File: src/rtl/p17_usb_pkg.sv
// Shared definitions for the multi-channel bulk endpoint: endpoint field
// width, IN-side transfer states and a constant-foldable clog2.
package p17_usb_pkg;

  localparam int ENDP_W            = 4;
  localparam int BYTE_W            = 8;
  localparam int ENDP_BASE_DEFAULT = 1;

  // IN transfer progress for one channel.
  typedef enum logic [1:0] {
    IN_IDLE     = 2'd0,
    IN_SEND     = 2'd1,
    IN_WAIT_ACK = 2'd2
  } in_state_e;

  // Ceiling log2, usable in parameter expressions.
  function automatic int p17_clog2(input int value);
    int result;
    int v;
    result = 0;
    v      = value - 1;
    while (v > 0) begin
      result = result + 1;
      v      = v >>> 1;
    end
    return result;
  endfunction

endpackage

File: src/rtl/p17_spec_fifo.sv
// Byte FIFO with speculative and committed pointers on both sides.
// Writes land at the speculative write pointer and become readable once
// committed; reads advance a speculative read pointer and only free space
// once committed. Either side can roll its speculative pointer back.
module p17_spec_fifo
  import p17_usb_pkg::*;
#(
  parameter int DEPTH = 16,
  parameter int PW    = p17_clog2(DEPTH) + 1
) (
  input  logic              clk_i,
  input  logic              rstn_i,
  input  logic              flush_i,
  input  logic              wr_en_i,
  input  logic [BYTE_W-1:0] wr_data_i,
  input  logic              wr_commit_i,
  input  logic              wr_rollback_i,
  input  logic              rd_en_i,
  input  logic              rd_commit_i,
  input  logic              rd_rollback_i,
  output logic [BYTE_W-1:0] rd_data_o,
  output logic [PW-1:0]     wr_spec_o,
  output logic [PW-1:0]     wr_com_o,
  output logic [PW-1:0]     rd_com_o
);

  localparam int AW = PW - 1;

  logic [BYTE_W-1:0] mem [DEPTH];
  logic [PW-1:0]     wr_spec_q, wr_com_q, rd_spec_q, rd_com_q;
  logic [PW-1:0]     wr_spec_inc, rd_spec_inc;

  // A commit in the same cycle as a data move publishes the moved position.
  assign wr_spec_inc = wr_spec_q + PW'(wr_en_i);
  assign rd_spec_inc = rd_spec_q + PW'(rd_en_i);

  // Storage array; contents need no reset since pointers gate visibility.
  always_ff @(posedge clk_i) begin
    if (wr_en_i) mem[wr_spec_q[AW-1:0]] <= wr_data_i;
  end

  // Pointer registers: flush empties everything, rollback beats advance.
  always_ff @(posedge clk_i or negedge rstn_i) begin
    if (!rstn_i) begin
      wr_spec_q <= '0;
      wr_com_q  <= '0;
      rd_spec_q <= '0;
      rd_com_q  <= '0;
    end else if (flush_i) begin
      wr_spec_q <= '0;
      wr_com_q  <= '0;
      rd_spec_q <= '0;
      rd_com_q  <= '0;
    end else begin
      wr_spec_q <= wr_rollback_i ? wr_com_q : wr_spec_inc;
      if (wr_commit_i) wr_com_q <= wr_spec_inc;
      rd_spec_q <= rd_rollback_i ? rd_com_q : rd_spec_inc;
      if (rd_commit_i) rd_com_q <= rd_spec_inc;
    end
  end

  assign rd_data_o = mem[rd_spec_q[AW-1:0]];
  assign wr_spec_o = wr_spec_q;
  assign wr_com_o  = wr_com_q;
  assign rd_com_o  = rd_com_q;

endmodule

File: src/rtl/p17_multi_bulk_endp.sv
// N bulk IN/OUT channel pairs behind one SIE port. Each channel owns an IN
// FIFO (app writes, USB reads with retransmit on a repeated token) and an
// OUT FIFO (USB writes a packet speculatively, app sees it only on commit).
// Handshake: app_in_* and app_out_* follow valid/ready -- a byte moves on a
// rising clock edge where both valid and ready are high; valid never waits
// on ready. On the SIE side an IN byte moves when in_valid_o and in_ready_i
// are both high.
module p17_multi_bulk_endp
  import p17_usb_pkg::*;
#(
  parameter int N_CHAN    = 2,
  parameter int ENDP_BASE = ENDP_BASE_DEFAULT,
  parameter int IN_MPS    = 8,
  parameter int OUT_MPS   = 8,
  parameter int DEPTH     = 16
) (
  input  logic                  clk_i,
  input  logic                  rstn_i,
  input  logic                  usb_reset_i,
  input  logic [ENDP_W-1:0]     endp_i,
  input  logic                  in_req_i,
  input  logic                  in_ready_i,
  input  logic                  in_data_ack_i,
  output logic [BYTE_W-1:0]     in_data_o,
  output logic                  in_valid_o,
  output logic                  in_zlp_o,
  input  logic [BYTE_W-1:0]     out_data_i,
  input  logic                  out_valid_i,
  input  logic                  out_commit_i,
  input  logic                  out_err_i,
  output logic                  out_nak_o,
  input  logic [8*N_CHAN-1:0]   app_in_data_i,
  input  logic [N_CHAN-1:0]     app_in_valid_i,
  output logic [N_CHAN-1:0]     app_in_ready_o,
  output logic [8*N_CHAN-1:0]   app_out_data_o,
  output logic [N_CHAN-1:0]     app_out_valid_o,
  input  logic [N_CHAN-1:0]     app_out_ready_i
);

  localparam int PW = p17_clog2(DEPTH) + 1;

  logic [N_CHAN-1:0]              ch_hit;
  logic [N_CHAN-1:0]              ch_in_valid;
  logic [N_CHAN-1:0]              ch_in_zlp;
  logic [N_CHAN-1:0]              ch_nak;
  logic [N_CHAN-1:0][BYTE_W-1:0]  ch_in_data;

  for (genvar c = 0; c < N_CHAN; c++) begin : g_chan
    localparam logic [ENDP_W-1:0] EP = ENDP_W'(ENDP_BASE + c);

    // ---------------- IN direction ----------------
    logic [PW-1:0]     iw_spec, iw_com, ir_com;
    logic [PW-1:0]     in_level, in_take;
    logic [BYTE_W-1:0] in_byte;
    logic              in_wr, in_rd, in_ack, in_restart;
    in_state_e         state_q, state_d;
    logic [PW-1:0]     cnt_q, cnt_d, len_q, len_d;
    logic              zlp_q, zlp_d;

    assign ch_hit[c] = (endp_i == EP);

    assign app_in_ready_o[c] = (iw_spec - ir_com) < PW'(DEPTH);
    assign in_wr             = app_in_valid_i[c] & app_in_ready_o[c];

    // Packet size is taken from committed data so a retransmit resends it all.
    assign in_level   = iw_com - ir_com;
    assign in_take    = (in_level > PW'(IN_MPS)) ? PW'(IN_MPS) : in_level;
    assign in_restart = ch_hit[c] & in_req_i;
    assign in_ack     = ch_hit[c] & in_data_ack_i & (state_q != IN_IDLE);
    assign in_rd      = ch_in_valid[c] & in_ready_i;

    assign ch_in_valid[c] = ch_hit[c] & (state_q == IN_SEND) & (cnt_q != '0);
    assign ch_in_zlp[c]   = ch_hit[c] & (state_q == IN_SEND) & (len_q == '0) & zlp_q;
    assign ch_in_data[c]  = in_byte;

    p17_spec_fifo #(.DEPTH(DEPTH), .PW(PW)) u_in_fifo (
      .clk_i         (clk_i),
      .rstn_i        (rstn_i),
      .flush_i       (usb_reset_i),
      .wr_en_i       (in_wr),
      .wr_data_i     (app_in_data_i[c*8 +: 8]),
      .wr_commit_i   (in_wr),
      .wr_rollback_i (1'b0),
      .rd_en_i       (in_rd),
      .rd_commit_i   (in_ack),
      .rd_rollback_i (in_restart),
      .rd_data_o     (in_byte),
      .wr_spec_o     (iw_spec),
      .wr_com_o      (iw_com),
      .rd_com_o      (ir_com)
    );

    // IN transfer state register.
    always_ff @(posedge clk_i or negedge rstn_i) begin
      if (!rstn_i) begin
        state_q <= IN_IDLE;
        cnt_q   <= '0;
        len_q   <= '0;
        zlp_q   <= 1'b0;
      end else begin
        state_q <= state_d;
        cnt_q   <= cnt_d;
        len_q   <= len_d;
        zlp_q   <= zlp_d;
      end
    end

    // IN next state: bus reset, then new token, then ack, then byte progress.
    // A zero-length packet stays in SEND until acked or re-requested.
    always_comb begin
      state_d = state_q;
      cnt_d   = cnt_q;
      len_d   = len_q;
      zlp_d   = zlp_q;
      if (usb_reset_i) begin
        state_d = IN_IDLE;
        cnt_d   = '0;
        len_d   = '0;
        zlp_d   = 1'b0;
      end else if (in_restart) begin
        state_d = IN_SEND;
        cnt_d   = in_take;
        len_d   = in_take;
      end else if (in_ack) begin
        state_d = IN_IDLE;
        cnt_d   = '0;
        zlp_d   = (len_q == PW'(IN_MPS));
      end else if (in_rd) begin
        cnt_d = cnt_q - PW'(1);
        if (cnt_q == PW'(1)) state_d = IN_WAIT_ACK;
      end
    end

    // ---------------- OUT direction ----------------
    logic [PW-1:0] ow_spec, ow_com, or_com, o_fill;
    logic          o_full, o_wr, o_commit, o_roll, o_read, bad_q;

    assign o_fill    = ow_spec - or_com;
    assign o_full    = (o_fill == PW'(DEPTH));
    assign ch_nak[c] = ch_hit[c] & (o_fill > PW'(DEPTH - OUT_MPS));
    assign o_wr      = ch_hit[c] & out_valid_i & ~o_full;
    assign o_commit  = ch_hit[c] & out_commit_i & ~bad_q;
    assign o_roll    = ch_hit[c] & (out_err_i | (out_commit_i & bad_q));

    assign app_out_valid_o[c] = (ow_com != or_com);
    assign o_read             = app_out_valid_o[c] & app_out_ready_i[c];

    p17_spec_fifo #(.DEPTH(DEPTH), .PW(PW)) u_out_fifo (
      .clk_i         (clk_i),
      .rstn_i        (rstn_i),
      .flush_i       (usb_reset_i),
      .wr_en_i       (o_wr),
      .wr_data_i     (out_data_i),
      .wr_commit_i   (o_commit),
      .wr_rollback_i (o_roll),
      .rd_en_i       (o_read),
      .rd_commit_i   (o_read),
      .rd_rollback_i (1'b0),
      .rd_data_o     (app_out_data_o[c*8 +: 8]),
      .wr_spec_o     (ow_spec),
      .wr_com_o      (ow_com),
      .rd_com_o      (or_com)
    );

    // Bad-packet flag: set by a dropped byte, cleared when the packet ends.
    always_ff @(posedge clk_i or negedge rstn_i) begin
      if (!rstn_i) begin
        bad_q <= 1'b0;
      end else if (usb_reset_i) begin
        bad_q <= 1'b0;
      end else if (ch_hit[c] & (out_commit_i | out_err_i)) begin
        bad_q <= 1'b0;
      end else if (ch_hit[c] & out_valid_i & o_full) begin
        bad_q <= 1'b1;
      end
    end
  end

  assign in_valid_o = |ch_in_valid;
  assign in_zlp_o   = |ch_in_zlp;
  assign out_nak_o  = |ch_nak;

  // IN byte comes from whichever channel the current token addresses.
  always_comb begin
    in_data_o = '0;
    for (int c = 0; c < N_CHAN; c++) begin
      if (ch_hit[c]) in_data_o = ch_in_data[c];
    end
  end

endmodule
File: config.mk
export PLATFORM = asap7
export DESIGN_NAME = p17_multi_bulk_endp
export DESIGN_NICKNAME = d
export VERILOG_FILES = /design/src/rtl/p17_usb_pkg.sv /design/src/rtl/p17_spec_fifo.sv /design/src/rtl/p17_multi_bulk_endp.sv
export SDC_FILE = /design/constraint.sdc
export NUM_CORES = 1
export LEC_CHECK = 0
export BUFFER_PORTS_ARGS = -buffer_cell BUFx2_ASAP7_75t_R
export CAP_MARGIN = 40
export CORE_MARGIN = 1
export CORE_UTILIZATION = 55
export CORNER = TC
export DETAILED_ROUTE_END_ITERATION = 12
export GPL_ROUTABILITY_DRIVEN = 0
export PLACE_DENSITY = 0.79
export SLEW_MARGIN = 20
export SYNTH_ARGS = -nofsm -noshare
export SYNTH_HDL_FRONTEND = slang
export SYNTH_HIERARCHICAL = 1
export SYNTH_MINIMUM_KEEP_SIZE = 0
export SYNTH_SLANG_ARGS = --single-unit
File: constraint.sdc
# times in ps, capacitances in fF
create_clock -name clk_i -period 1357 [get_ports clk_i]
set_input_delay 271.4 -clock clk_i [delete_from_list [all_inputs] [get_ports clk_i]]
set_output_delay 271.4 -clock clk_i [all_outputs]
set_load 1 [all_outputs]
* After elaboration in Yosys (flattened, before gate mapping)
Memory sizes are Yosys's and may differ from the RTL's.
Cells that the tools add are included.
** Storage, ports and cells
- Register bits :: 108
- Memory bits (writable) :: 512
- Bits of input ports :: 41
- Word-level logic and storage cells :: 214
- Memories :: 4
** Cells by class
- Add/sub/neg operators :: 16
- Order comparisons :: 6
- Eq/ne operators :: 14
- Mux-type cells :: 74
- Bitwise gates (word level) :: 45
- Reductions and logical operators :: 29
** Memory list
- g_chan[0].u_in_fifo.mem :: words 16, width 8, read ports 1, clocked after memory_dff 0, write ports 1, line p17_spec_fifo.sv:29 : logic [BYTE_W-1:0] mem [DEPTH];
- g_chan[0].u_out_fifo.mem :: words 16, width 8, read ports 1, clocked after memory_dff 0, write ports 1, line p17_spec_fifo.sv:29
- g_chan[1].u_in_fifo.mem :: words 16, width 8, read ports 1, clocked after memory_dff 0, write ports 1, line p17_spec_fifo.sv:29
- g_chan[1].u_out_fifo.mem :: words 16, width 8, read ports 1, clocked after memory_dff 0, write ports 1, line p17_spec_fifo.sv:29
** Operator list (number)
- $mux 5 :: 42
- $add 5x1->5 :: 8
- $and 1x1->1 :: 38
- $sub 5x5->5 :: 6
- $reduce_bool 2->1 :: 12
- $gt 5x4->1 const B :: 4
- $mux 1 :: 20
- $mux 2 :: 10
- $mux 8 :: 2
- $reduce_bool 4->1 :: 4
- $eq 5x1->1 const B :: 2
- $eq 5x4->1 const B :: 2
- $eq 5x5->1 const B :: 2
- $logic_not 5->1 :: 2
- $lt 5x5->1 const B :: 2
- $ne 5x5->1 :: 2
- $reduce_bool 5->1 :: 2
- $sub 5x1->5 const B :: 2
- $reduce_and 2->1 :: 4
- $reduce_bool 3->1 :: 2
- $reduce_or 2->1 :: 3
- $eq 2x1->1 const B :: 2
- $eq 4x1->1 const B :: 1
- $eq 4x2->1 const B :: 1
- other kinds (3) :: 9

* Logic depth before layout (Yosys ltp)
Gate-level depths: netlist of run 1.
- Word-level depth :: 8
- Gate-level depth with buffers :: 21

* Hierarchy
The synthesis of run 1 kept the hierarchy.
** Modules (own cells, without submodules)
- p17_spec_fifo at g_chan[0].u_in_fifo :: times used 1, cells each 809, area each 105.370 µm², sequential area each 44.906 µm²
- p17_spec_fifo at g_chan[0].u_out_fifo :: times used 1, cells each 809, area each 104.903 µm², sequential area each 44.906 µm²
- p17_spec_fifo at g_chan[1].u_out_fifo :: times used 1, cells each 789, area each 103.824 µm², sequential area each 44.906 µm²
- p17_spec_fifo at g_chan[1].u_in_fifo :: times used 1, cells each 789, area each 103.635 µm², sequential area each 44.906 µm²
- p17_multi_bulk_endp :: times used 1, cells each 348, area each 44.819 µm², sequential area each 9.856 µm²

* Worst setup path after synthesis of run 1
OpenSTA, ideal clock, no wires.
- Path kind :: input-to-output
- From :: input port endp_i[2]
- To :: output port out_nak_o
- Arrival :: 382.3 ps
- Data required time :: 1085.6 ps
- Path slack :: 703.3 ps
- Stages on the path :: 5
- Path buffers :: 2
- Cell sequence :: NOR2x2 > AND3x1 > BUFx6f > BUFx2 > AO22x1
** Between the ends
- Longest elaborated chain between the ends :: 3
- Elaborated cells on any way between the ends :: 5
- Classes of those cells :: eq/ne (2); bitwise (2); reduce/logical (1)
** RTL lines
- start: declaration :: line p17_multi_bulk_endp.sv:20 : input logic [ENDP_W-1:0] endp_i,
- $eq 4x1->1 or $eq 4x2->1 (tied branches) :: line p17_multi_bulk_endp.sv:60 : assign ch_hit[c] = (endp_i == EP);
- $and 1x1->1 :: line p17_multi_bulk_endp.sv:140 : assign ch_nak[c] = ch_hit[c] & (o_fill > PW'(DEPTH - OUT_MPS));
- $reduce_or 2->1 * :: line p17_multi_bulk_endp.sv:181 : assign out_nak_o = |ch_nak;
- end: declaration :: line p17_multi_bulk_endp.sv:31 : output logic out_nak_o,
Every way passes the cells marked *; elsewhere a longest branch is shown, timed or not.

* Final worst setup path of run 1
- From :: register g_chan[1].u_in_fifo.rd_spec_q[1]
- To :: output port in_data_o[1]
** Between the ends
- Longest elaborated chain between the ends :: 2
** RTL lines
- start: declaration :: line p17_spec_fifo.sv:30 : logic [PW-1:0] wr_spec_q, wr_com_q, rd_spec_q, rd_com_q;
- start signal: assignment :: line p17_spec_fifo.sv:57 : rd_spec_q <= rd_rollback_i ? rd_com_q : rd_spec_inc;
- $mem_v2 16x8
- net g_chan[1].in_byte[1] :: line p17_multi_bulk_endp.sv:54 : logic [BYTE_W-1:0] in_byte;
- $mux 8 :: line p17_multi_bulk_endp.sv:187 : if (ch_hit[c]) in_data_o = ch_in_data[c];
- end: declaration :: line p17_multi_bulk_endp.sv:24 : output logic [BYTE_W-1:0] in_data_o,
The timed path passes the listed nets, and every way through them passes these cells.

==> flow_metrics.env, run 1 <==
export IMPL_cts_tree="built"
export IMPL_grt_use_total_pct=10.3
export IMPL_drtPass1Iterations=4
export IMPL_die_area_um2=961
export IMPL_crit_fanout=50
export IMPL_finalSetupViolCount=0
export IMPL_fin_crit_ps=798
export IMPL_crit_end="in_data_o[1]"
export IMPL_finalCritPeriodShare_pct=58.8
export IMPL_cts_resized=0
export IMPL_placeableCoreArea_um2=836
export IMPL_fp_row_count=107
export IMPL_antenna_left=0
export IMPL_post_dp_hpwl_mm=5.51
export IMPL_synth_area_leaders="DFFHQNx1 32%, NAND2x1 9.9%, DFFASRHQNx1 8.7%, OA21x2 8.4%, AO21x1 6.2%"
export IMPL_layout_nets=3537
export IMPL_drive_gt1_share_pct=30.0
export IMPL_startpoint="g_chan[1].u_in_fifo/rd_spec_q[1]"
export IMPL_run_status="completed"
export IMPL_finalSetupTns_ps=0
export IMPL_worst_setup_path_end_kind="output pin"
export IMPL_worstPathRequired_ps=1086
export IMPL_reg2reg_depth=15
export IMPL_r2r_end="g_chan[1].u_out_fifo/mem[2][2]"
export IMPL_grt_ovfl_total=0
export IMPL_rsz0062_at_grt="no"
export IMPL_dieHeight_um=31
export IMPL_postCtsHoldBufs=0
export IMPL_min_from="g_chan[0].cnt_q[4]"
export IMPL_worst_pin_slew_ps=219
export IMPL_root_buffer="BUFx8"
export IMPL_portBuffers=71
export IMPL_via_count=29700
export IMPL_placed_cells=3723
export IMPL_ir_drop_mv=1.40
export IMPL_routed_via_density=7.83
export IMPL_clk_path_buf_depth=3
export IMPL_grt_pass1_vias=25800
export IMPL_slew_viol_final=0
export IMPL_die_x_um=31
export IMPL_hold_viol_final=0
export IMPL_synth_area_per_cell_um2=0.131
export IMPL_wl_mm=8.47
export IMPL_layout_commonest_cell="NAND2x1"
export IMPL_critPathMostFrequentCell="BUFx3"
export IMPL_crit_slowest_cell="INVx1"
export IMPL_register_area_um2=189
export IMPL_clk_pin_slew_ps=18
export IMPL_cp_top_family="buffers and inverters"
export IMPL_arrival_ps=527
export IMPL_fin_skew_ps=11.7
export IMPL_grt_max_degree=92
export IMPL_yosysTopAreaCellShare_pct=32.3
export IMPL_io_pins=72
export IMPL_mostFrequentLayoutCells="522 x NAND2x1, 512 x DFFHQNx1, 381 x OA21x2"
export IMPL_startpoint_type="register"
export IMPL_critical_path_depth=8
export IMPL_drc_errors=0
export IMPL_cts_made_buffers=35
export IMPL_cp_buffers_inverters=4
export IMPL_path_cells="BUFx3 > INVx1 > BUFx3 > OA211x2 > OA21x2 > OR3x1 > AO22x1 > BUFx2"
export IMPL_min_path_type="reg2reg"
export IMPL_cap_viol_max_count=0
export IMPL_leakage_nw=445
export IMPL_diodes=0
export IMPL_max_stage_delay_ps=78
export IMPL_p_total_mw=1.32
export IMPL_critical_path_class="reg2out"
export IMPL_clock_fmax_ghz=1.25
export IMPL_ff2ff_setup_slack_ps=704
export IMPL_syn_area_um2=463
export IMPL_yosys_register_bits=618
export IMPL_yosysSeqAreaShare_pct=41.0
export IMPL_clk_latency_ps=95
export IMPL_multi_input_area_um2=231
export IMPL_cts_max_level=2
export IMPL_relSlewSlack_pct=31.5
export IMPL_fin_cells=3785
export IMPL_power_density_nw_per_um2=2810
export IMPL_grt_pass1_wl_mm=13.2
export IMPL_wl_per_cell_um=2.24
export IMPL_yosysUniqueCellTypes=55
export IMPL_cts_setup_buffers=0
export IMPL_start_util_pct=55.3
export IMPL_timing_rr_start="g_chan[1].u_out_fifo/wr_spec_o[0]"
export IMPL_ys_async_sr_fraction_pct=17.2
export IMPL_fillCellCount=4140
export IMPL_synthCells=3544
export IMPL_yosysTopAreaCell="DFFHQNx1"
export IMPL_yosysWarnings=36
export IMPL_drt_iter0_drc=701
export IMPL_synthFlopType="DFFHQNx1"
export IMPL_cts_sinks=618
export IMPL_area_growth_pct=1.92
==> metal layers <==
metal,track usage (%),vias to the layer above,routed length (um)
M7,0,-,0
M6,0,0,0
M5,1.63,2,162
M4,1.47,102,732
M3,21.0,1507,4130
M2,26.0,16400,3440
M1,-,11600,-
==> worst reg2reg max path: cells and delay by family (launching register included) <==
family	cells	stage delay, ps
buffers and inverters	3	44
AO/OA/AOI/OAI	1	27
XOR/XNOR	2	74
adder cells (fa/ha/maj)	3	84
AND/OR/NAND/NOR	6	327
flip-flops	1	90
==> cell type report <==
| type | instances | area share [%] |
|---|---|---|
| flip-flops and latches | 618 | 40.2 |
| repair buffers | 88 | 1.66 |
| clock inverters | 14 | 0.461 |
| clock buffers | 48 | 2.88 |
| well taps | 268 | 1.66 |
| tie cells | 110 | 1.02 |
| multi-input cells | 2305 | 48.9 |
| inverters | 334 | 3.20 |
==> report_power, final <==
group	internal, mW	total (mW)	switching (mW)	leakage [nW]
clock	0.218	0.414	0.196	22.9
combinational	0.166	0.306	0.140	297
sequential	0.571	0.603	0.0317	126
total	0.954	1.32	0.368	445
==> worst min path at each step <==
stage / to / cells after the start / slack, ps
final: g_chan[0].cnt_q[4] / 1 / 58
after CTS: g_chan[0].cnt_q[4] / 1 / 59
after detailed placement: g_chan[0].cnt_q[4] / 1 / 59
after global routing: g_chan[0].cnt_q[4] / 1 / 61
after floorplan: g_chan[0].cnt_q[4] / 1 / 56
after global placement: g_chan[0].cnt_q[4] / 1 / 58
==> Yosys cell counts, drive strengths merged, types with 81 or more instances <==
cell type	n
NAND2	529
DFFHQN	512
OA21	381
INV	334
AO21	327
BUF	281
NOR2	215
OA211	201
AND2	149
DFFASRHQN	106
OR3	85
AND3	81
==> per-stage QoR <==
step	util [%]	area (um^2)	hold WS, ps	setup WS, ps
6_report	56.4	471	58.3	559
5_1_grt	56.4	471	61.1	537
4_1_cts	56.4	471	58.6	553
3_5_place_dp	54.5	456	59.0	608
3_3_place_gp	54.3	454	57.9	609
2_1_floorplan	-	467	55.7	703
==> logic make-up after synthesis <==
| kind of cell | synth area share (%) |
|---|---|
| xor+xnor | 2.33 |
| other cells | 0.0567 |
| fa+ha+maj | 0.347 |
| flops | 41.0 |
| buf+inv | 9.12 |
| compound gates | 24.7 |
| simple gates | 22.5 |
==> state kept, by name, indices dropped and copies added (netlist names), 4 cells and up <==
name / count
g_chan.u_out_fifo/wr_spec_o: 10
g_chan.cnt_q: 10
g_chan.u_out_fifo/wr_com_o: 10
g_chan.u_out_fifo/rd_com_o: 10
g_chan.u_in_fifo/mem: 256
g_chan.u_out_fifo/rd_spec_q: 10
g_chan.u_in_fifo/wr_spec_o: 10
g_chan.u_out_fifo/mem: 256
g_chan.state_q: 4
g_chan.u_in_fifo/rd_spec_q: 10
g_chan.len_q: 8
g_chan.u_in_fifo/wr_com_o: 10
g_chan.u_in_fifo/rd_com_o: 10
No activity file was read; power rests on OpenSTA's default activity.
==> run 2: changes to the inputs <==
- clock period: 1357 -> 813 ps (I/O delays scaled with it)
==> run 2 against run 1 <==
  * Non-clock buffer count increased by 1
  * Routed wire length rose by 0.40%
  * Hold slack improved by 1.2 ps
==> flow_metrics.env, run 2 (synthesis results as in run 1) <==
export IMPL_slew_viol_final=0
export IMPL_die_x_um=31
export IMPL_fillCellCount=4151
export IMPL_timing_rr_start="g_chan[1].u_out_fifo/wr_spec_o[0]"
export IMPL_post_route_util_pct=56.3
export IMPL_grt_ovfl_total=0
export IMPL_relSlewSlack_pct=43.0
export IMPL_startpoint_type="register"
export IMPL_portBuffers=71
export IMPL_placed_area_um2=455
export IMPL_grt_pass1_wl_mm=13.4
export IMPL_arrival_ps=478
export IMPL_cap_viol_max_count=0
export IMPL_wl_mm=8.50
export IMPL_fin_crit_ps=641
export IMPL_mostFrequentLayoutCells="522 x NAND2x1, 512 x DFFHQNx1, 381 x OA21x2"
export IMPL_rsz0062_at_grt="no"
export IMPL_wl_per_cell_um=2.25
export IMPL_p_int_mw=1.61
export IMPL_root_buffer="BUFx8"
export IMPL_dieHeight_um=31
export IMPL_dp_slack_ps=192
export IMPL_p_clk_share_pct=31.5
export IMPL_clock_fmax_ghz=1.56
export IMPL_finalSetupTns_ps=0
export IMPL_power_density_nw_per_um2=4690
export IMPL_cts_setup_buffers=0
export IMPL_worst_pin_slew_ps=182
export IMPL_finalCritPeriodShare_pct=78.8
export IMPL_worstPathRequired_ps=650
export IMPL_run_status="completed"
export IMPL_clk_path_buf_depth=3
export IMPL_fin_skew_ps=10.5
export IMPL_critical_path_class="reg2out"
export IMPL_drive_gt1_share_pct=30.0
export IMPL_crit_fanout=25
export IMPL_diodes=0
export IMPL_final_area_um2=471
export IMPL_ir_drop_mv=1.84
export IMPL_via_count=29700
export IMPL_cts_max_level=2
export IMPL_drtPass1Iterations=4
export IMPL_p_seq_share_pct=45.5
export IMPL_p_total_mw=2.21
export IMPL_routed_via_density=7.85
export IMPL_cts_tree="built"
export IMPL_startpoint="g_chan[1].u_in_fifo/rd_spec_q[1]"
export IMPL_layout_commonest_cell="NAND2x1"
export IMPL_area_growth_pct=1.83
export IMPL_layout_nets=3538
export IMPL_layout_setup_ws_ps=172
export IMPL_post_dp_hpwl_mm=5.50
export IMPL_grt_use_total_pct=10.4
export IMPL_placeableCoreArea_um2=836
export IMPL_leakage_nw=446
export IMPL_clk_pin_slew_ps=17
export IMPL_finalSetupViolCount=0
export IMPL_p_sw_share_pct=27.3
export IMPL_die_area_um2=961
export IMPL_clk_latency_ps=95
export IMPL_cts_sinks=618
export IMPL_combPwrFrac_pct=23.0
export IMPL_grt_max_degree=107
export IMPL_drt_iter0_drc=760
export IMPL_io_pins=72
export IMPL_postCtsHoldBufs=0
export IMPL_grt_pass1_vias=26200
export IMPL_cts_resized=0
export IMPL_min_path_cells=1
export IMPL_power_switching_mw=0.604
export IMPL_reg2reg_depth=15
export IMPL_drc_errors=0
export IMPL_worst_setup_path_end_kind="output pin"
export IMPL_cts_made_buffers=35
export IMPL_antenna_left=0
export IMPL_start_util_pct=55.3
export IMPL_hold_viol_final=0
export IMPL_min_path_type="reg2reg"
export IMPL_fp_row_count=107
export IMPL_min_from="g_chan[0].cnt_q[4]"
## run 2: final cells by class
cell class / count / area, um^2 / share of cell area [%]
clock buffers: 56 / 14.6 / 3.09
clock inverters: 7 / 0.627 / 0.133
inverters: 334 / 15.1 / 3.20
multi-input cells: 2305 / 231 / 49.0
flip-flops and latches: 618 / 189 / 40.2
well taps: 268 / 7.81 / 1.66
tie cells: 110 / 4.81 / 1.02
repair buffers: 89 / 7.99 / 1.70
## run 2: per-stage QoR
step / std cells / hold WS [ps]
after global placement: 3721 / 57.5
after CTS: 3786 / 60.1
final: 3787 / 59.5
after floorplan: 3648 / 55.7
after detailed placement: 3723 / 60.4
after global routing: 3787 / 61.2
## run 2: path summary, 6_finish.rpt
check / endpoint / slack (ps)
worst max-delay path: in_data_o[0] / 172
worst min-delay path: g_chan[0].cnt_q[4] / 60
worst max register to register: g_chan[1].u_out_fifo/mem[2][4] / 186
worst min register to register: g_chan[0].cnt_q[4] / 60
max in group asynchronous: g_chan[1].u_out_fifo/wr_spec_o[4] / 606
min in group asynchronous: g_chan[1].u_in_fifo/wr_com_o[4] / 78
## run 2: metal layers
| metal | global-route usage, % | vias to the layer above | wire (um) |
|---|---|---|---|
| M1 | - | 11600 | - |
| M3 | 21.2 | 1458 | 4170 |
| M2 | 26.2 | 16500 | 3430 |
| M4 | 1.47 | 110 | 742 |
| M7 | 0 | - | 0 |
| M6 | 0 | 0 | 0 |
| M5 | 1.66 | 0 | 170 |
## run 2: critical path, stage by stage, from the launching register on
cell	delay, ps
DFFASRHQNx1	61
INVx1	86
BUFx3	67
AO21x1	28
AO221x1	31
AOI211x1	13
OR3x1	35
AO22x1	32
BUFx2	23
## run 2: power groups by stage
| stage | combinational, mW | sequential (mW) | clock, mW |
|---|---|---|---|
| final | 0.509 | 1.01 | 0.696 |
| after global routing | 0.534 | 1.01 | 0.724 |
| after CTS | 0.510 | 1.01 | 0.699 |
| after detailed placement | 0.508 | 1.03 | 0 |
| after global placement | 0.505 | 1.03 | 0 |
| after floorplan | 0.449 | 1.03 | 0 |
==> run 3: changes to the inputs <==
- ABC_AREA: default -> 1
- clock period: 813 -> 650 ps (I/O delays scaled with it)
==> run 3 against run 2 <==
  * Worst setup slack worse by 120 ps
  * Count of clock-buffer cells in the layout is 5 lower
  * Sequential share of layout area is 2.4 points lower
  * Power is 20% higher
  * Hold slack worse by 15 ps
  * Non-clock buffer count is 12 higher
  * Sequential cell count stayed put
  * Final cell count is 3.9% higher
  * Register-to-register slack worse by 78 ps
  * Final area is 6.4% higher
  * First-iteration DRC count is 29% lower
  * Synthesized cell count is 1.7% higher
  * Critical path type unchanged
  * Critical endpoint is now out_nak_o
==> flow_metrics.env, run 3 <==
export IMPL_run_status="completed"
export IMPL_layout_commonest_cell="NAND2x1"
export IMPL_cts_tree="built"
export IMPL_combPwrFrac_pct=18.4
export IMPL_cts_setup_buffers=0
export IMPL_ir_drop_mv=2.13
export IMPL_die_x_um=31.7
export IMPL_placed_cells=3871
export IMPL_synthFlopType="DFFHQNx1"
export IMPL_synth_comb_area_leader="compound AO/OA/AOI/OAI gates"
export IMPL_clock_fmax_ghz=1.67
export IMPL_via_count=29800
export IMPL_synth_area_leaders="DFFHQNx1 31%, NAND2x1 14%, OA21x2 11%, DFFASRHQNx1 8.3%, AOI21x1 7.4%"
export IMPL_drive_gt1_share_pct=28.0
export IMPL_portBuffers=71
export IMPL_max_stage_delay_ps=77
export IMPL_fin_crit_ps=599
export IMPL_grt_pass1_vias=26600
export IMPL_post_route_util_pct=57.5
export IMPL_synth_most_common_cell="NAND2x1"
export IMPL_clk_latency_ps=95
export IMPL_drt_iter0_drc=539
export IMPL_yosysTopAreaCellShare_pct=30.8
export IMPL_reg2reg_depth=16
export IMPL_hold_viol_final=0
export IMPL_wl_per_cell_um=2.23
export IMPL_ys_async_sr_fraction_pct=17.2
export IMPL_yosysSeqAreaShare_pct=39.1
export IMPL_drt_m2_wl_mm=3.59
export IMPL_wl_mm=8.79
export IMPL_worstPathRequired_ps=520
export IMPL_worst_setup_path_end_kind="output pin"
export IMPL_synthCells=3603
export IMPL_finalSetupViolCount=0
export IMPL_power_switching_mw=0.727
export IMPL_finalCritPeriodShare_pct=92.2
export IMPL_synth_area_per_cell_um2=0.134
export IMPL_fillCellCount=4302
export IMPL_rsz0062_at_grt="no"
export IMPL_crit_slowest_cell="DFFASRHQNx1"
export IMPL_synth_simple_area_share_pct=23.8
export IMPL_drc_errors=0
export IMPL_cap_viol_max_count=0
export IMPL_relSlewSlack_pct=26.1
export IMPL_area_growth_pct=3.48
export IMPL_cts_max_level=2
export IMPL_min_path_type="in2async"
export IMPL_syn_area_um2=484
export IMPL_p_seq_share_pct=49.5
export IMPL_synth_compound_area_share_pct=27.7
export IMPL_ys_top_cells_by_count="752 x NAND2x1, 538 x OA21x2, 512 x DFFHQNx1"
export IMPL_worst_pin_slew_ps=237
export IMPL_arrival_ps=469
export IMPL_leakage_nw=461
export IMPL_io_pins=72
export IMPL_dieHeight_um=31.7
export IMPL_fin_skew_ps=10.5
export IMPL_cts_made_buffers=34
export IMPL_fp_row_count=109
export IMPL_cts_sinks=618
export IMPL_finalSetupTns_ps=0
export IMPL_path_cells="INVx4 > XOR2x2 > AO21x1 > INVx1 > AO21x1 > MAJx2 > FAx1 > XOR2x2 > XOR2x2 > AO21x1 > NAND2x1 > NAND2x1 > BUFx2"
export IMPL_clk_pin_slew_ps=17
export IMPL_yosysWarnings=36
export IMPL_routed_via_density=7.58
export IMPL_synth_fa_ha_area_share_pct=0.304
export IMPL_diodes=0
export IMPL_startpoint_type="register"
export IMPL_placeableCoreArea_um2=871
export IMPL_root_buffer="BUFx8"
export IMPL_yosys_area_share_xor_xnor_pct=2.25
export IMPL_grt_max_degree=73
export IMPL_slew_viol_final=0
export IMPL_antenna_left=0
export IMPL_yosysUniqueCellTypes=51
export IMPL_grt_pass1_wl_mm=13.9
export IMPL_yosysTopAreaCell="DFFHQNx1"
export IMPL_p_int_mw=1.93
export IMPL_wl_m3_mm=4.27
export IMPL_mostFrequentLayoutCells="752 x NAND2x1, 538 x OA21x2, 512 x DFFHQNx1"
export IMPL_p_sw_share_pct=27.3
export IMPL_p_total_mw=2.66
export IMPL_clk_path_buf_depth=3
export IMPL_layout_nets=3679
export IMPL_fin_cells=3933
export IMPL_crit_fanout=6
export IMPL_post_dp_hpwl_mm=5.82
export IMPL_die_area_um2=1000
export IMPL_grt_use_total_pct=10.5
export IMPL_power_density_nw_per_um2=5310
export IMPL_p_clk_share_pct=32.1
export IMPL_drtPass1Iterations=4
export IMPL_start_util_pct=55.6
export IMPL_postCtsHoldBufs=0
export IMPL_cts_resized=0
export IMPL_critical_path_class="reg2out"
export IMPL_yosys_register_bits=618
export IMPL_dr_wl_m4_um=773
export IMPL_grt_ovfl_total=0
==> run 3: cell type report <==
type | instances | area, um^2 | share of cell area (%)
clock inverters | 11 | 1.11 | 0.221
clock buffers | 51 | 13.8 | 2.76
repair buffers | 101 | 10.4 | 2.08
multi-input cells | 2529 | 262 | 52.3
inverters | 234 | 11.2 | 2.24
tie cells | 116 | 5.07 | 1.01
well taps | 273 | 7.96 | 1.59
flip-flops and latches | 618 | 189 | 37.8
==> run 3: cell families after synthesis <==
| kind of cell | Yosys count |
|---|---|
| AOI/OAI and AO/OA | 1228 |
| and+or+nand+nor | 1224 |
| buffers and inverters | 450 |
| DFF | 618 |
| other | 6 |
| adders and majority gates | 9 |
| xor gates and xnor gates | 68 |
==> run 3: worst paths after layout <==
check	from	slack [ps]	endpoint
min reg2reg	g_chan[0].u_in_fifo/mem[7][2]	54	g_chan[0].u_in_fifo/mem[7][2]
max	g_chan[1].u_out_fifo/wr_spec_o[1]	51	out_nak_o
min in group clk_i	g_chan[0].u_in_fifo/mem[7][2]	54	g_chan[0].u_in_fifo/mem[7][2]
max reg2reg	g_chan[1].u_out_fifo/wr_spec_o[1]	109	g_chan[1].u_out_fifo/wr_com_o[3]
max in group asynchronous	rstn_i	475	g_chan[1].u_in_fifo/rd_com_o[2]
min	rstn_i	45	g_chan[0].u_out_fifo/rd_spec_q[1]
==> run 3: power by group through the flow <==
stage	Sequential (mW)	Combinational, mW	Clock, mW
detailed placement	1.35	0.489	0
global placement	1.35	0.482	0
finish	1.32	0.490	0.854
global route	1.32	0.514	0.889
CTS	1.32	0.491	0.859
floorplan	1.34	0.435	0
==> run 3: critical path: cells and delay by family (launching register included) <==
family	cells	cell delay [ps]
compound gates	3	65
simple gates	2	33
buf+inv	3	51
flops	1	77
fa+ha+maj	2	50
xor+xnor	3	97
==> run 3: per-stage QoR <==
| step | hold slack (ps) | setup WS (ps) | cell area, um^2 |
|---|---|---|---|
| floorplan | 52.7 | 142 | 489 |
| global placement | 54.0 | 115 | 483 |
| detailed placement | 54.5 | 106 | 486 |
| CTS | 42.6 | 41.3 | 501 |
| global route | 42.8 | 28.5 | 501 |
| finish | 44.8 | 50.9 | 501 |
==> run 3: routing by layer <==
| layer | up-vias | share of wire (%) | track usage [%] |
|---|---|---|---|
| M7 | - | 0 | 0 |
| M6 | 0 | 0 | 0 |
| M5 | 0 | 1.7 | 1.47 |
| M4 | 105 | 8.8 | 1.58 |
| M3 | 1337 | 49 | 21.1 |
| M2 | 16700 | 41 | 26.7 |
| M1 | 11700 | - | - |
